**src/rtl/lu_sweep.sv**
```systemverilog
// Sweeps all 16 {key1,key2,y,x} vectors through the selectable logic unit and packs r into a truth table.
// Optional golden-model checker (err_cnt/err) is enabled by defining LU_SWEEP_CHECK_EN.
module lu_sweep #(
    parameter int SETTLE = 1
) (
    input  logic        clk,
    input  logic        rst,
    input  logic        start,
    input  logic        r,
    output logic        x,
    output logic        y,
    output logic        key1,
    output logic        key2,
    output logic        busy,
    output logic        done,
    output logic [15:0] truth_table,
    output logic [3:0]  idx
`ifdef LU_SWEEP_CHECK_EN
    ,
    output logic [4:0]  err_cnt,
    output logic        err
`endif
);

    typedef enum logic [2:0] {
        IDLE,
        DRIVE,
        SETTLE_W,
        SAMPLE,
        FIN
    } state_t;

    localparam logic [3:0] WAIT_LOAD = (SETTLE > 0) ? 4'(SETTLE - 1) : 4'd0;

    state_t     state;
    state_t     state_next;
    logic [3:0] wait_cnt;

    always_ff @(posedge clk) begin
        if (rst) begin
            state <= IDLE;
        end else begin
            state <= state_next;
        end
    end

    always_comb begin
        state_next = state;
        case (state)
            IDLE:     if (start) state_next = DRIVE;
            DRIVE:    state_next = (SETTLE == 0) ? SAMPLE : SETTLE_W;
            SETTLE_W: if (wait_cnt == 4'd0) state_next = SAMPLE;
            SAMPLE:   state_next = (idx == 4'd15) ? FIN : DRIVE;
            FIN:      state_next = IDLE;
            default:  state_next = IDLE;
        endcase
    end

    // idx and truth_table are only cleared by an accepted start, so a finished table survives idle time
    always_ff @(posedge clk) begin
        if (rst) begin
            idx         <= 4'd0;
            truth_table <= 16'h0000;
            wait_cnt    <= 4'd0;
        end else begin
            case (state)
                IDLE: begin
                    if (start) begin
                        idx         <= 4'd0;
                        truth_table <= 16'h0000;
                    end
                end
                DRIVE:    wait_cnt <= WAIT_LOAD;
                SETTLE_W: if (wait_cnt != 4'd0) wait_cnt <= wait_cnt - 4'd1;
                SAMPLE: begin
                    truth_table[idx] <= r;
                    if (idx != 4'd15) idx <= idx + 4'd1;
                end
                default: ;
            endcase
        end
    end

    assign x    = idx[0];
    assign y    = idx[1];
    assign key2 = idx[2];
    assign key1 = idx[3];
    assign busy = (state == DRIVE) || (state == SETTLE_W) || (state == SAMPLE);
    assign done = (state == FIN);

`ifdef LU_SWEEP_CHECK_EN
    logic expected_r;

    always_comb begin
        expected_r = 1'b0;
        case ({key1, key2})
            2'b00: expected_r = x & y;
            2'b01: expected_r = ~(x & y);
            2'b10: expected_r = x | y;
            2'b11: expected_r = ~(x | y);
            default: expected_r = 1'b0;
        endcase
    end

    // Saturates at 16 even though a single sweep can never exceed that count
    always_ff @(posedge clk) begin
        if (rst) begin
            err_cnt <= 5'd0;
        end else if (state == IDLE && start) begin
            err_cnt <= 5'd0;
        end else if (state == SAMPLE && r != expected_r && err_cnt != 5'd16) begin
            err_cnt <= err_cnt + 5'd1;
        end
    end

    assign err = done && (err_cnt != 5'd0);
`endif

endmodule
```
**config.mk**
```make
export PLATFORM = asap7
export DESIGN_NAME = lu_sweep
export DESIGN_NICKNAME = d
export VERILOG_FILES = /design/src/rtl/lu_sweep.sv
export SDC_FILE = /design/constraint.sdc
export NUM_CORES = 1
export LEC_CHECK = 0
export BUFFER_PORTS_ARGS = -buffer_cell BUFx2_ASAP7_75t_R
export CAP_MARGIN = 20
export CORE_ASPECT_RATIO = 2
export CORE_UTILIZATION = 24
export CORNER = BC
export CTS_BUF_LIST = BUFx2_ASAP7_75t_R BUFx4_ASAP7_75t_R BUFx8_ASAP7_75t_R
export CTS_CLUSTER_DIAMETER = 25
export DETAILED_ROUTE_END_ITERATION = 10
export GPL_TIMING_DRIVEN = 0
export PLACE_DENSITY = 0.46
export SETUP_SLACK_MARGIN = 40.0
export SYNTH_ARGS = -nofsm -noshare
export SYNTH_HDL_FRONTEND = slang
export SYNTH_SLANG_ARGS = --single-unit
```
**constraint.sdc**
```tcl
# times in ps, capacitances in fF
create_clock -name clk -period 238 [get_ports clk]
set_input_delay 23.8 -clock clk [delete_from_list [all_inputs] [get_ports clk]]
set_output_delay 23.8 -clock clk [all_outputs]
set_load 2 [all_outputs]
```
==> run summary, run 1 <==
status - completed
fraction of layout cells with a size suffix above 1 - 0.430
Area growth, synth to finish - 25.2%
Post-synth ARST share - 0
Fmax - 5520 MHz
Final #Nets - 212
YS warnings - 1
drt total wl - 443 µm
GR Layer Usage M3 - 0.0923
register bit total from synthesis - 27
CP Buf/Inv Count - 3
Setup crit end kind - output port
sequential share of the synthesized area - 0.361
setup violators final - 0
Sequential Area - 7.87 µm²
I/O pin total - 30
CP required - 214 ps
critical path's top delay family - buffers and inverters
design area - 27.3 µm²
first-pass GRT wire length - 708 µm
Netlist cell types - 28
Net Count, Synth - 176
hpwl dp - 348 µm
Slowest cell on crit path - DFFHQNx1
Max Root-Sink Buffers - 2
# clock sinks - 27
cell breakdown of the critical path - BUFx2 > INVx1 > AND3x1 > BUFx2
Syn Inst Count - 172
busiest grt layer - M3
Clock Latency Late Sink - 42 ps
fin crit share - 0.761
post-layout min period - 181 ps
# DRC - 0
most used cell, CP - BUFx2
M4 capacity usage during global routing - 0.0122
WP data arrival - 157 ps
Worst VDD drop - 2990 µV
post-synthesis cell area - 21.8 µm²
core area - 88.6 µm²
Worst-Margin Slew - 44.3 ps
Final Max Tran Viols - 0
standard-cell rows - 49
Worst path max stage delay - 46 ps
Initial DRC Count - 20
drt first pass iters - 2
clock skew - 3.07 ps
Inserted Clock Buffers - 3
H-tree levels - 1
PwrDens - 12100 nW/µm²
remaining global-route overflow - 0
Placed Instance Area - 26.7 µm²
number of global-route vias before repair - 1437
largest net degree at the start of global routing - 16
via/cell ratio - 4.86
fillcell total - 436
vias - 1483
Root Driver - BUFx4
Post-CTS Setup Bufs - 0
P_leak - 16.1 nW
mean routed wirelength per cell - 1.45 µm
area of the multi-input gates - 11.0 µm²
Die H - 15.5 µm
all-layer global routing usage - 0.0414
Port Buffers - 28
clock slew seen by the registers of the worst setup and hold paths - 22 ps
Startpoint Class - register
Worst Min Path Start - rst
RSZ-0062 raised after global routing - no
Slew HR - 0.862
setup_tns - 0 ps
# diodes - 0
hold crit path type - in -> reg
Post-DRT Antenna Nets - 0
max-cap violation count - 0
TritonCTS clock tree - built
ys flop type - DFFHQNx1
Die Area - 135 µm²
M2 Usage GRT - 0.0771
Tot Pwr - 0.000331 W
Avg Inst Size Synth - 0.127 µm²
worst-path maximum fanout - 10
r2r setup slk - 70 ps
Routability Congestion - 0.508
Critical Path Start - state[2]
die width - 8.74 µm
Initial Util - 0.246
WS Path Type - reg -> out
r2r startpoint - state[0]
Hold Vio Cnt, Final - 0
==> cells in the final DEF (no fill, tap or decap) <==
master    instances
BUFx3             3
OA21x2            6
AO221x1           1
AND3x2            1
AOI211x1         16
AO32x1            1
AO21x2            7
AND4x1            3
DFFHQNx1         27
AOI21x1           3
BUFx12f           1
AND2x2           10
AND2x4            2
INVx1            29
OR4x1             2
NOR3x1            2
NOR2x2            1
AO21x1            5
INVx2             1
OR3x1             2
NAND2x1           5
AND5x1            1
OAI21x1           1
OA211x2           2
BUFx6f            3
AND3x1           16
NOR2x1            4
BUFx4             3
BUFx2            40
OR2x2             9
==> worst register-to-register path: cells and delay by family (launching register included) <==
kind	cells	stage delay [ps]
DFF	1	55
and+or+nand+nor	5	90
buffers and inverters	1	19
==> power breakdown <==
group	switching, W	leakage (nW)	internal, W
Combinational	0.0000358	11.4	0.0000302
Sequential	0.00000341	4.45	0.000174
Clock	0.0000551	0.261	0.0000321
==> path summary, 6_finish.rpt <==
path | to | cells past startpoint
worst max-delay path | done | 4
worst min-delay path | idx[0] | 4
worst max register to register | truth_table[5] | 6
worst min register to register | wait_cnt[3] | 1
==> routing by layer <==
metal	vias to the layer above	wire, µm
M6	0	0
M3	42	237
M4	19	23
M2	784	165
M7	-	0
M1	638	-
M5	0	17
==> sequential cells by signal, summed over array words and instances, names as in the netlist <==
| signal | cells |
|---|---|
| idx | 4 |
| wait_cnt | 4 |
| truth_table | 16 |
| state | 3 |
==> kinds of logic after synthesis <==
group	after synthesis	share of synthesized area
simple gates	58	0.253
buf+inv	45	0.132
compound gates	42	0.254
flops	27	0.361
==> Yosys cell counts, types with 2 or more instances <==
cell,count,area [µm²]
AND2x2,10,0.875
AND2x4,2,0.292
AND3x1,16,1.40
AND4x1,3,0.306
AO21x1,5,0.437
AO21x2,7,0.714
AOI211x1,16,2.80
AOI21x1,3,0.350
BUFx2,9,0.656
BUFx3,3,0.262
BUFx6f,3,0.437
DFFHQNx1,27,7.87
INVx1,29,1.27
NAND2x1,5,0.437
NOR2x1,4,0.350
NOR3x1,2,0.321
OA211x2,2,0.233
OA21x2,6,0.612
OR2x2,9,0.787
OR3x1,2,0.175
OR4x1,2,0.204
==> what timing repair did <==
action,CTS,global route
hold buffers,3,0
resized for setup,0,0
endpoints found under the hold margin,4,0
==> stage by stage <==
step	setup WS [ps]	hold WS, ps	utilization	std cells
3_5_place_dp	64.6	33.5	0.301	298
6_report	56.8	10.9	0.308	305
3_3_place_gp	64.7	33.1	0.301	298
4_1_cts	55.8	11.1	0.308	305
2_1_floorplan	74.4	31.2	-	172
5_1_grt	51.6	11.0	0.308	305
==> layout make-up <==
cell class / count / share of cell area
Buffer: 16 / 0.0593
Clock buffer: 3 / 0.0112
Clock inverter: 1 / 0.00214
Inverter: 29 / 0.0465
Multi-Input combinational cell: 100 / 0.405
Sequential cell: 27 / 0.289
Tap cell: 98 / 0.105
Timing Repair Buffer: 31 / 0.0828
(Power assumes the default switching activity.)
==> run 2, diff against run 1 <==
Settings changed: ABC_AREA set to 1, PLACE_DENSITY 0.46 to 0.47.
Clock period 238 ps to 155 ps, I/O delays scaled along.
==> run 2 against run 1 <==
  * The flow now finishes with violations (negative setup slack)
  * Final cell count grew 29%
  * Clock-buffer cell count increased by 1
  * Die area is 8.4% higher
  * Sequential share of layout area down 7.1 points
  * Global-route usage grew 0.23 points
  * Critical path type is now reg -> reg
  * Critical endpoint is now idx[3]
  * Largest power group unchanged
==> run summary, run 2 <==
Final #Nets - 295 (+39%)
P_leak - 28.1 nW (+75%)
remaining global-route overflow - 0 (unchanged)
Syn Inst Count - 207 (+20%)
Inserted Clock Buffers - 3 (unchanged)
violated checks - negative setup slack
Area growth, synth to finish - 51.6%
max-cap violation count - 0 (unchanged)
Critical Path Start - state[0]
Worst Setup EP - idx[3]
Die H - 16.2 µm (+4.4%)
clock skew - 2.28 ps (-0.784 ps)
Initial Util - 0.244 (-0.00212)
hpwl dp - 355 µm (+2.1%)
M4 WL - 35 µm (+52%)
max reg flops - 16 (unchanged)
setup violators final - 4 (+4)
drt total wl - 503 µm (+14%)
TritonCTS clock tree - built
most frequent cells in the layout - BUFx3, INVx1, DFFHQNx1
Net Count, Synth - 211 (+20%)
register bit total from synthesis - 27 (unchanged)
hold crit path type - in -> reg
status - finished, violations left
Commonest cells post-synth - INVx1, NAND2x1, DFFHQNx1
PwrDens - 18700 nW/µm² (+54%)
Routability Congestion - 0.501 (-1.6%)
Root Driver - BUFx4
I/O pin total - 30 (unchanged)
mean routed wirelength per cell - 1.28 µm (-12%)
clock slew seen by the registers of the worst setup and hold paths - 22 ps (about the same)
all-layer global routing usage - 0.0437 (+0.00228)
sequential share of the synthesized area - 0.327 (-0.0337)
via/cell ratio - 4.68 (-3.8%)
final cell count without fillers - 394 (+29%)
Avg Inst Size Synth - 0.116 µm² (-8.4%)
YS warnings - 1 (unchanged)
# DRC - 0 (unchanged)
standard-cell rows - 52 (+6.1%)
fin crit share - 1.03
M2 Wirelength - 209 µm (+27%)
core area - 98.6 µm² (+11%)
r2r worst-path depth - 6 (unchanged)
RSZ-0062 raised after global routing - yes
area of the multi-input gates - 13.8 µm² (+25%)
Slew HR - 0.884 (+0.0221)
Hold Vio Cnt, Final - 0 (unchanged)
Post-synth ARST share - 0 (unchanged)
Startpoint Class - register
vias - 1842 (+24%)
worst-path maximum fanout - 6 (-4)
CP required - 189 ps (-25 ps)
fillcell total - 505 (+16%)
drt first pass iters - 3 (+1)
top post-synthesis cells by area - DFFHQNx1, NAND2x1, OAI21x1
r2r startpoint - state[0]
final worst setup slack - -4.01 ps (-60.8 ps)
die width - 9.08 µm (+3.9%)
Final Max Tran Viols - 0 (unchanged)
Worst-Margin Slew - 37.2 ps (-7.07 ps)
first-pass GRT wire length - 827 µm (+17%)
H-tree levels - 1 (unchanged)
Tot Pwr - 0.000682 W (+110%)
Max Root-Sink Buffers - 2 (unchanged)
number of global-route vias before repair - 1837 (+28%)
ys flop type - DFFHQNx1
M3 wire length - 250 µm (+5.5%)
post-synthesis cell area - 24.0 µm² (+10%)
Port Buffers - 28 (unchanged)
fraction of layout cells with a size suffix above 1 - 0.531 (+0.101)
Initial DRC Count - 14 (-30%)
Setup crit end kind - register
Post-DRT Antenna Nets - 0 (unchanged)
Sequential Area - 7.95 µm² (+0.93%)
# clock sinks - 27 (unchanged)
leading area contributor after synthesis - DFFHQNx1
WP data arrival - 193 ps (+36 ps)
Die Area - 147 µm² (+8.4%)
Largest regs - truth_table: 16 flops, idx: 4 flops, wait_cnt: 4 flops
WS Path Type - reg -> reg
Fmax - 6290 MHz
r2r setup slk - -4 ps (-74 ps)
# diodes - 0 (unchanged)
Clock Latency Late Sink - 41 ps (about the same)
Most flops, register - truth_table
share of the synthesized area in the top cell type - 0.327 (-0.0337)
Netlist cell types - 26 (-7.1%)
r2r endpoint - idx[3]
post-layout min period - 159 ps
most common cell after layout, fill and taps aside - BUFx3
largest net degree at the start of global routing - 15 (-1)
most frequent cell after synthesis - INVx1
# placed instances - 339 (+14%)
Worst VDD drop - 4880 µV (+63%)
run 2: cell families after synthesis:
kind of cell | share of synthesized area
buf+inv | 0.131
flops | 0.327
compound gates | 0.183
simple gates | 0.359
run 2: worst max-delay path, stage by stage (launching register included):
cell	delay [ps]
DFFHQNx2	57
NOR2x2	14
NAND2x2	16
INVx3	15
BUFx6f	16
AO21x1	13
AND3x2	19
run 2: metal layers:
layer / global-route usage / part of all wire / vias up
M6: 0 / 0 / 0
M5: 0.0104 / 0.014 / 0
M3: 0.0884 / 0.50 / 51
M1: - / - / 810
M2: 0.0979 / 0.42 / 973
M4: 0.0157 / 0.070 / 8
M7: 0 / 0 / -
run 2: where the power goes:
part / total, W / switching, W / internal (W)
registers: 0.000304 / 0.0000207 / 0.000283
logic: 0.000240 / 0.000137 / 0.000104
clock network: 0.000138 / 0.0000827 / 0.0000553
total: 0.000682 / 0.000240 / 0.000442
run 2: stage by stage:
stage,utilization,setup TNS [ps],cell area (µm²),worst slack (ps),hold slack (ps)
CTS,0.354,-8.27,34.8,-4.31,2.69
global route,0.370,-98.6,36.5,-9.02,4.19
finish,0.370,-7.33,36.5,-4.01,2.70
detailed placement,0.297,-193,29.3,-15.7,28.7
global placement,0.297,-180,29.3,-14.4,28.2
floorplan,-,-17.8,24.2,-4.90,25.6
run 2: final cells by class:
cell class                      instances  area share
Buffer                                 11      0.0384
Multi-Input combinational cell        125       0.378
Inverter                               44      0.0620
Tap cell                              104      0.0832
Sequential cell                        27       0.218
Clock buffer                            4      0.0104
Timing Repair Buffer                   79       0.210
run 2: worst min path at each step:
stage	cells past startpoint	slack, ps	to	from
floorplan	2	26	idx[1]	rst
global placement	2	28	idx[1]	rst
detailed placement	2	29	idx[1]	rst
CTS	4	3	idx[0]	rst
global route	4	4	idx[0]	rst
finish	4	3	idx[0]	rst
run 2: what timing repair did:
action	4_1_cts	5_1_grt
gates cloned	2	0
hold buffers	3	0
gates resized for setup	70	7
pin swaps	14	16
endpoints found under the hold margin	7	0
setup buffers	32	14
setup endpoints to repair	53	53
==> run 3, diff against run 2 <==
Settings changed: CELL_PAD_IN_SITES_DETAIL_PLACEMENT set to 0, CELL_PAD_IN_SITES_GLOBAL_PLACEMENT set to 1, CORE_UTILIZATION 24 to 30, CTS_BUF_LIST BUFx2_ASAP7_75t_R BUFx4_ASAP7_75t_R BUFx8_ASAP7_75t_R to not set, PLACE_DENSITY 0.47 to 0.65.
==> run 3 against run 2 <==
  * Clock skew fell by 0.17 ps
  * Final area about the same
  * Sequential share of layout area barely moved
  * Largest cell class unchanged
  * Clock power about the same
  * Largest power group unchanged
  * Sequential power about the same
  * Critical endpoint unchanged
  * The run still ends with negative setup slack unresolved
==> run summary, run 3 (synthesized netlist as in run 2, its figures left out) <==
r2r setup slk - -6 ps (-2 ps)
M4 WL - 25 µm (-29%)
Most flops, register - truth_table
via/cell ratio - 5.02 (+7.4%)
drt first pass iters - 2 (-1)
standard-cell rows - 46 (-12%)
Tot Pwr - 0.000711 W (+4.2%)
max reg flops - 16 (unchanged)
first-pass GRT wire length - 886 µm (+7.1%)
WP data arrival - 196 ps (+3 ps)
Worst-Margin Slew - 44.3 ps (+7.11 ps)
Worst Min Path Start - rst
H-tree levels - 1 (unchanged)
max-cap violation count - 0 (unchanged)
r2r endpoint - idx[3]
# clock sinks - 27 (unchanged)
post-layout min period - 161 ps (+2.22 ps)
setup violators final - 15 (+11)
vias - 1944 (+5.5%)
M2 Wirelength - 164 µm (-22%)
Sw Share - 0.351 (about the same)
clock power share - 0.196 (-0.006)
Slew HR - 0.862 (-0.0222)
r2r startpoint - state[0]
drt total wl - 552 µm (+9.7%)
design area - 36.5 µm² (about the same)
Port Buffers - 28 (unchanged)
Root Driver - BUFx4
status - finished, violations left
Initial DRC Count - 14 (unchanged)
hpwl dp - 389 µm (+9.6%)
clock skew - 2.11 ps (-0.170 ps)
fin crit share - 1.04 (+0.0143)
TritonCTS clock tree - built
Hold WS - 0.766 ps (-1.94 ps)
Final Max Tran Viols - 0 (unchanged)
CP required - 190 ps (about the same)
WS Path Type - reg -> reg
Initial Util - 0.309 (+0.0651)
most frequent cells in the layout - BUFx3, INVx1, BUFx6f, NAND2x1, DFFHQNx1
fraction of layout cells with a size suffix above 1 - 0.515 (-0.0158)
Setup crit end kind - register
clock slew seen by the registers of the worst setup and hold paths - 21 ps (about the same)
pre-CTS setup slack - -14.7 ps (+1.01 ps)
worst-path maximum fanout - 5 (-1)
hold endpoint - idx[1]
all-layer global routing usage - 0.0592 (+0.0155)
Area growth, synth to finish - 51.7% (about the same)
Final #Nets - 300 (+1.7%)
P_leak - 28.4 nW (+1.1%)
violated checks - negative setup slack
Worst VDD drop - 4670 µV (-4.4%)
P_int - 0.000461 W (+4.2%)
# DRC - 0 (unchanged)
net switching power figure - 0.000250 W (+4.1%)
part of the power in registers - 0.431 (-0.014)
die width - 8.33 µm (-8.2%)
Routability Congestion - 0.488 (-2.6%)
Hold Vio Cnt, Final - 0 (unchanged)
mean routed wirelength per cell - 1.43 µm (+12%)
Largest regs - truth_table: 16 flops, idx: 4 flops, wait_cnt: 4 flops
# diodes - 0 (unchanged)
r2r worst-path depth - 5 (-1)
Max Root-Sink Buffers - 2 (unchanged)
logic gate share of total power - 0.373 (+0.021)
Placed Instance Area - 28.9 µm² (-1.2%)
Inserted Clock Buffers - 3 (unchanged)
hold crit path type - in -> reg
Hold Path Depth - 3 (-1)
remaining global-route overflow - 0 (unchanged)
core area - 77.8 µm² (-21%)
Clock Latency Late Sink - 42 ps (about the same)
most common cell after layout, fill and taps aside - BUFx3
final worst setup slack - -6.24 ps (-2.22 ps)
Fmax - 6200 MHz (-1.4%)
I/O pin total - 30 (unchanged)
Die Area - 122 µm² (-17%)
Startpoint Class - register
setup_tns - -43.9 ps (-36.6 ps)
M3 wire length - 340 µm (+36%)
RSZ-0062 raised after global routing - yes
number of global-route vias before repair - 1975 (+7.5%)
Max Used Layer - M5
largest net degree at the start of global routing - 15 (unchanged)
Die H - 14.7 µm (-9.2%)
Post-DRT Antenna Nets - 0 (unchanged)
PwrDens - 19500 nW/µm² (+4.1%)
-- run 3: cell count changes in the layout (fill, tap and decap cells not counted), moves of 3 or more --
cell / before / now
BUFx3: 63 / 68
NAND2x1: 18 / 22
INVx2: 6 / 3
INVx1: 31 / 35
NAND2x2: 16 / 12
-- run 3: final cells by class --
cell class | count | area [µm²]
sequential | 27 | 7.95
timing repair buffer | 84 | 8.11
clock buffer | 4 | 0.379
tap | 92 | 2.68
multi-input combinational | 125 | 13.7
buffer | 11 | 1.46
fill | 447 | 41.3
inverter | 44 | 2.19
-- run 3: worst max path at each step --
stage	depth (start not counted)	slack (ps)	endpoint	from
floorplan	5	-5	idx[3]	state[0]
global placement	5	-15	idx[3]	state[0]
detailed placement	5	-15	idx[3]	state[0]
CTS	5	-5	idx[3]	state[0]
global route	5	-11	idx[3]	state[0]
finish	5	-6	idx[3]	state[0]
-- run 3: stage by stage --
stage,utilization,cells
finish,0.469,387
global route,0.469,387
CTS,0.444,370
detailed placement,0.372,327
global placement,0.372,327
floorplan,-,207
-- run 3: routing by layer --
layer,GRT usage,vias up
M7,0,-
M6,0,0
M5,0.0256,0
M4,0.0118,26
M3,0.149,71
M2,0.0959,1028
M1,-,819
-- run 3: power groups by stage --
| stage | Combinational, W | Clock [W] | Sequential [W] |
|---|---|---|---|
| 2_1_floorplan | 0.000172 | 0 | 0.000314 |
| 3_3_place_gp | 0.000193 | 0 | 0.000316 |
| 3_5_place_dp | 0.000194 | 0 | 0.000316 |
| 4_1_cts | 0.000249 | 0.000141 | 0.000307 |
| 5_1_grt | 0.000275 | 0.000149 | 0.000308 |
| 6_report | 0.000265 | 0.000139 | 0.000306 |
-- run 3: repair_timing --
item                                    in CTS  in global routing
pin swaps                                   17                 12
setup buffers                               36                 16
cloned                                       1                  1
gates resized for setup                     61                  8
endpoints found under the setup margin      53                 53
hold buffers                                 2                  0
endpoints found under the hold margin        7                  0
-- run 3: worst max-delay path: stages (launching register included) --
cell and delay, ps:
DFFHQNx2 56, NAND2x2 20, NOR2x2 13, AOI21x1 23, BUFx6f 21, AND3x2 20
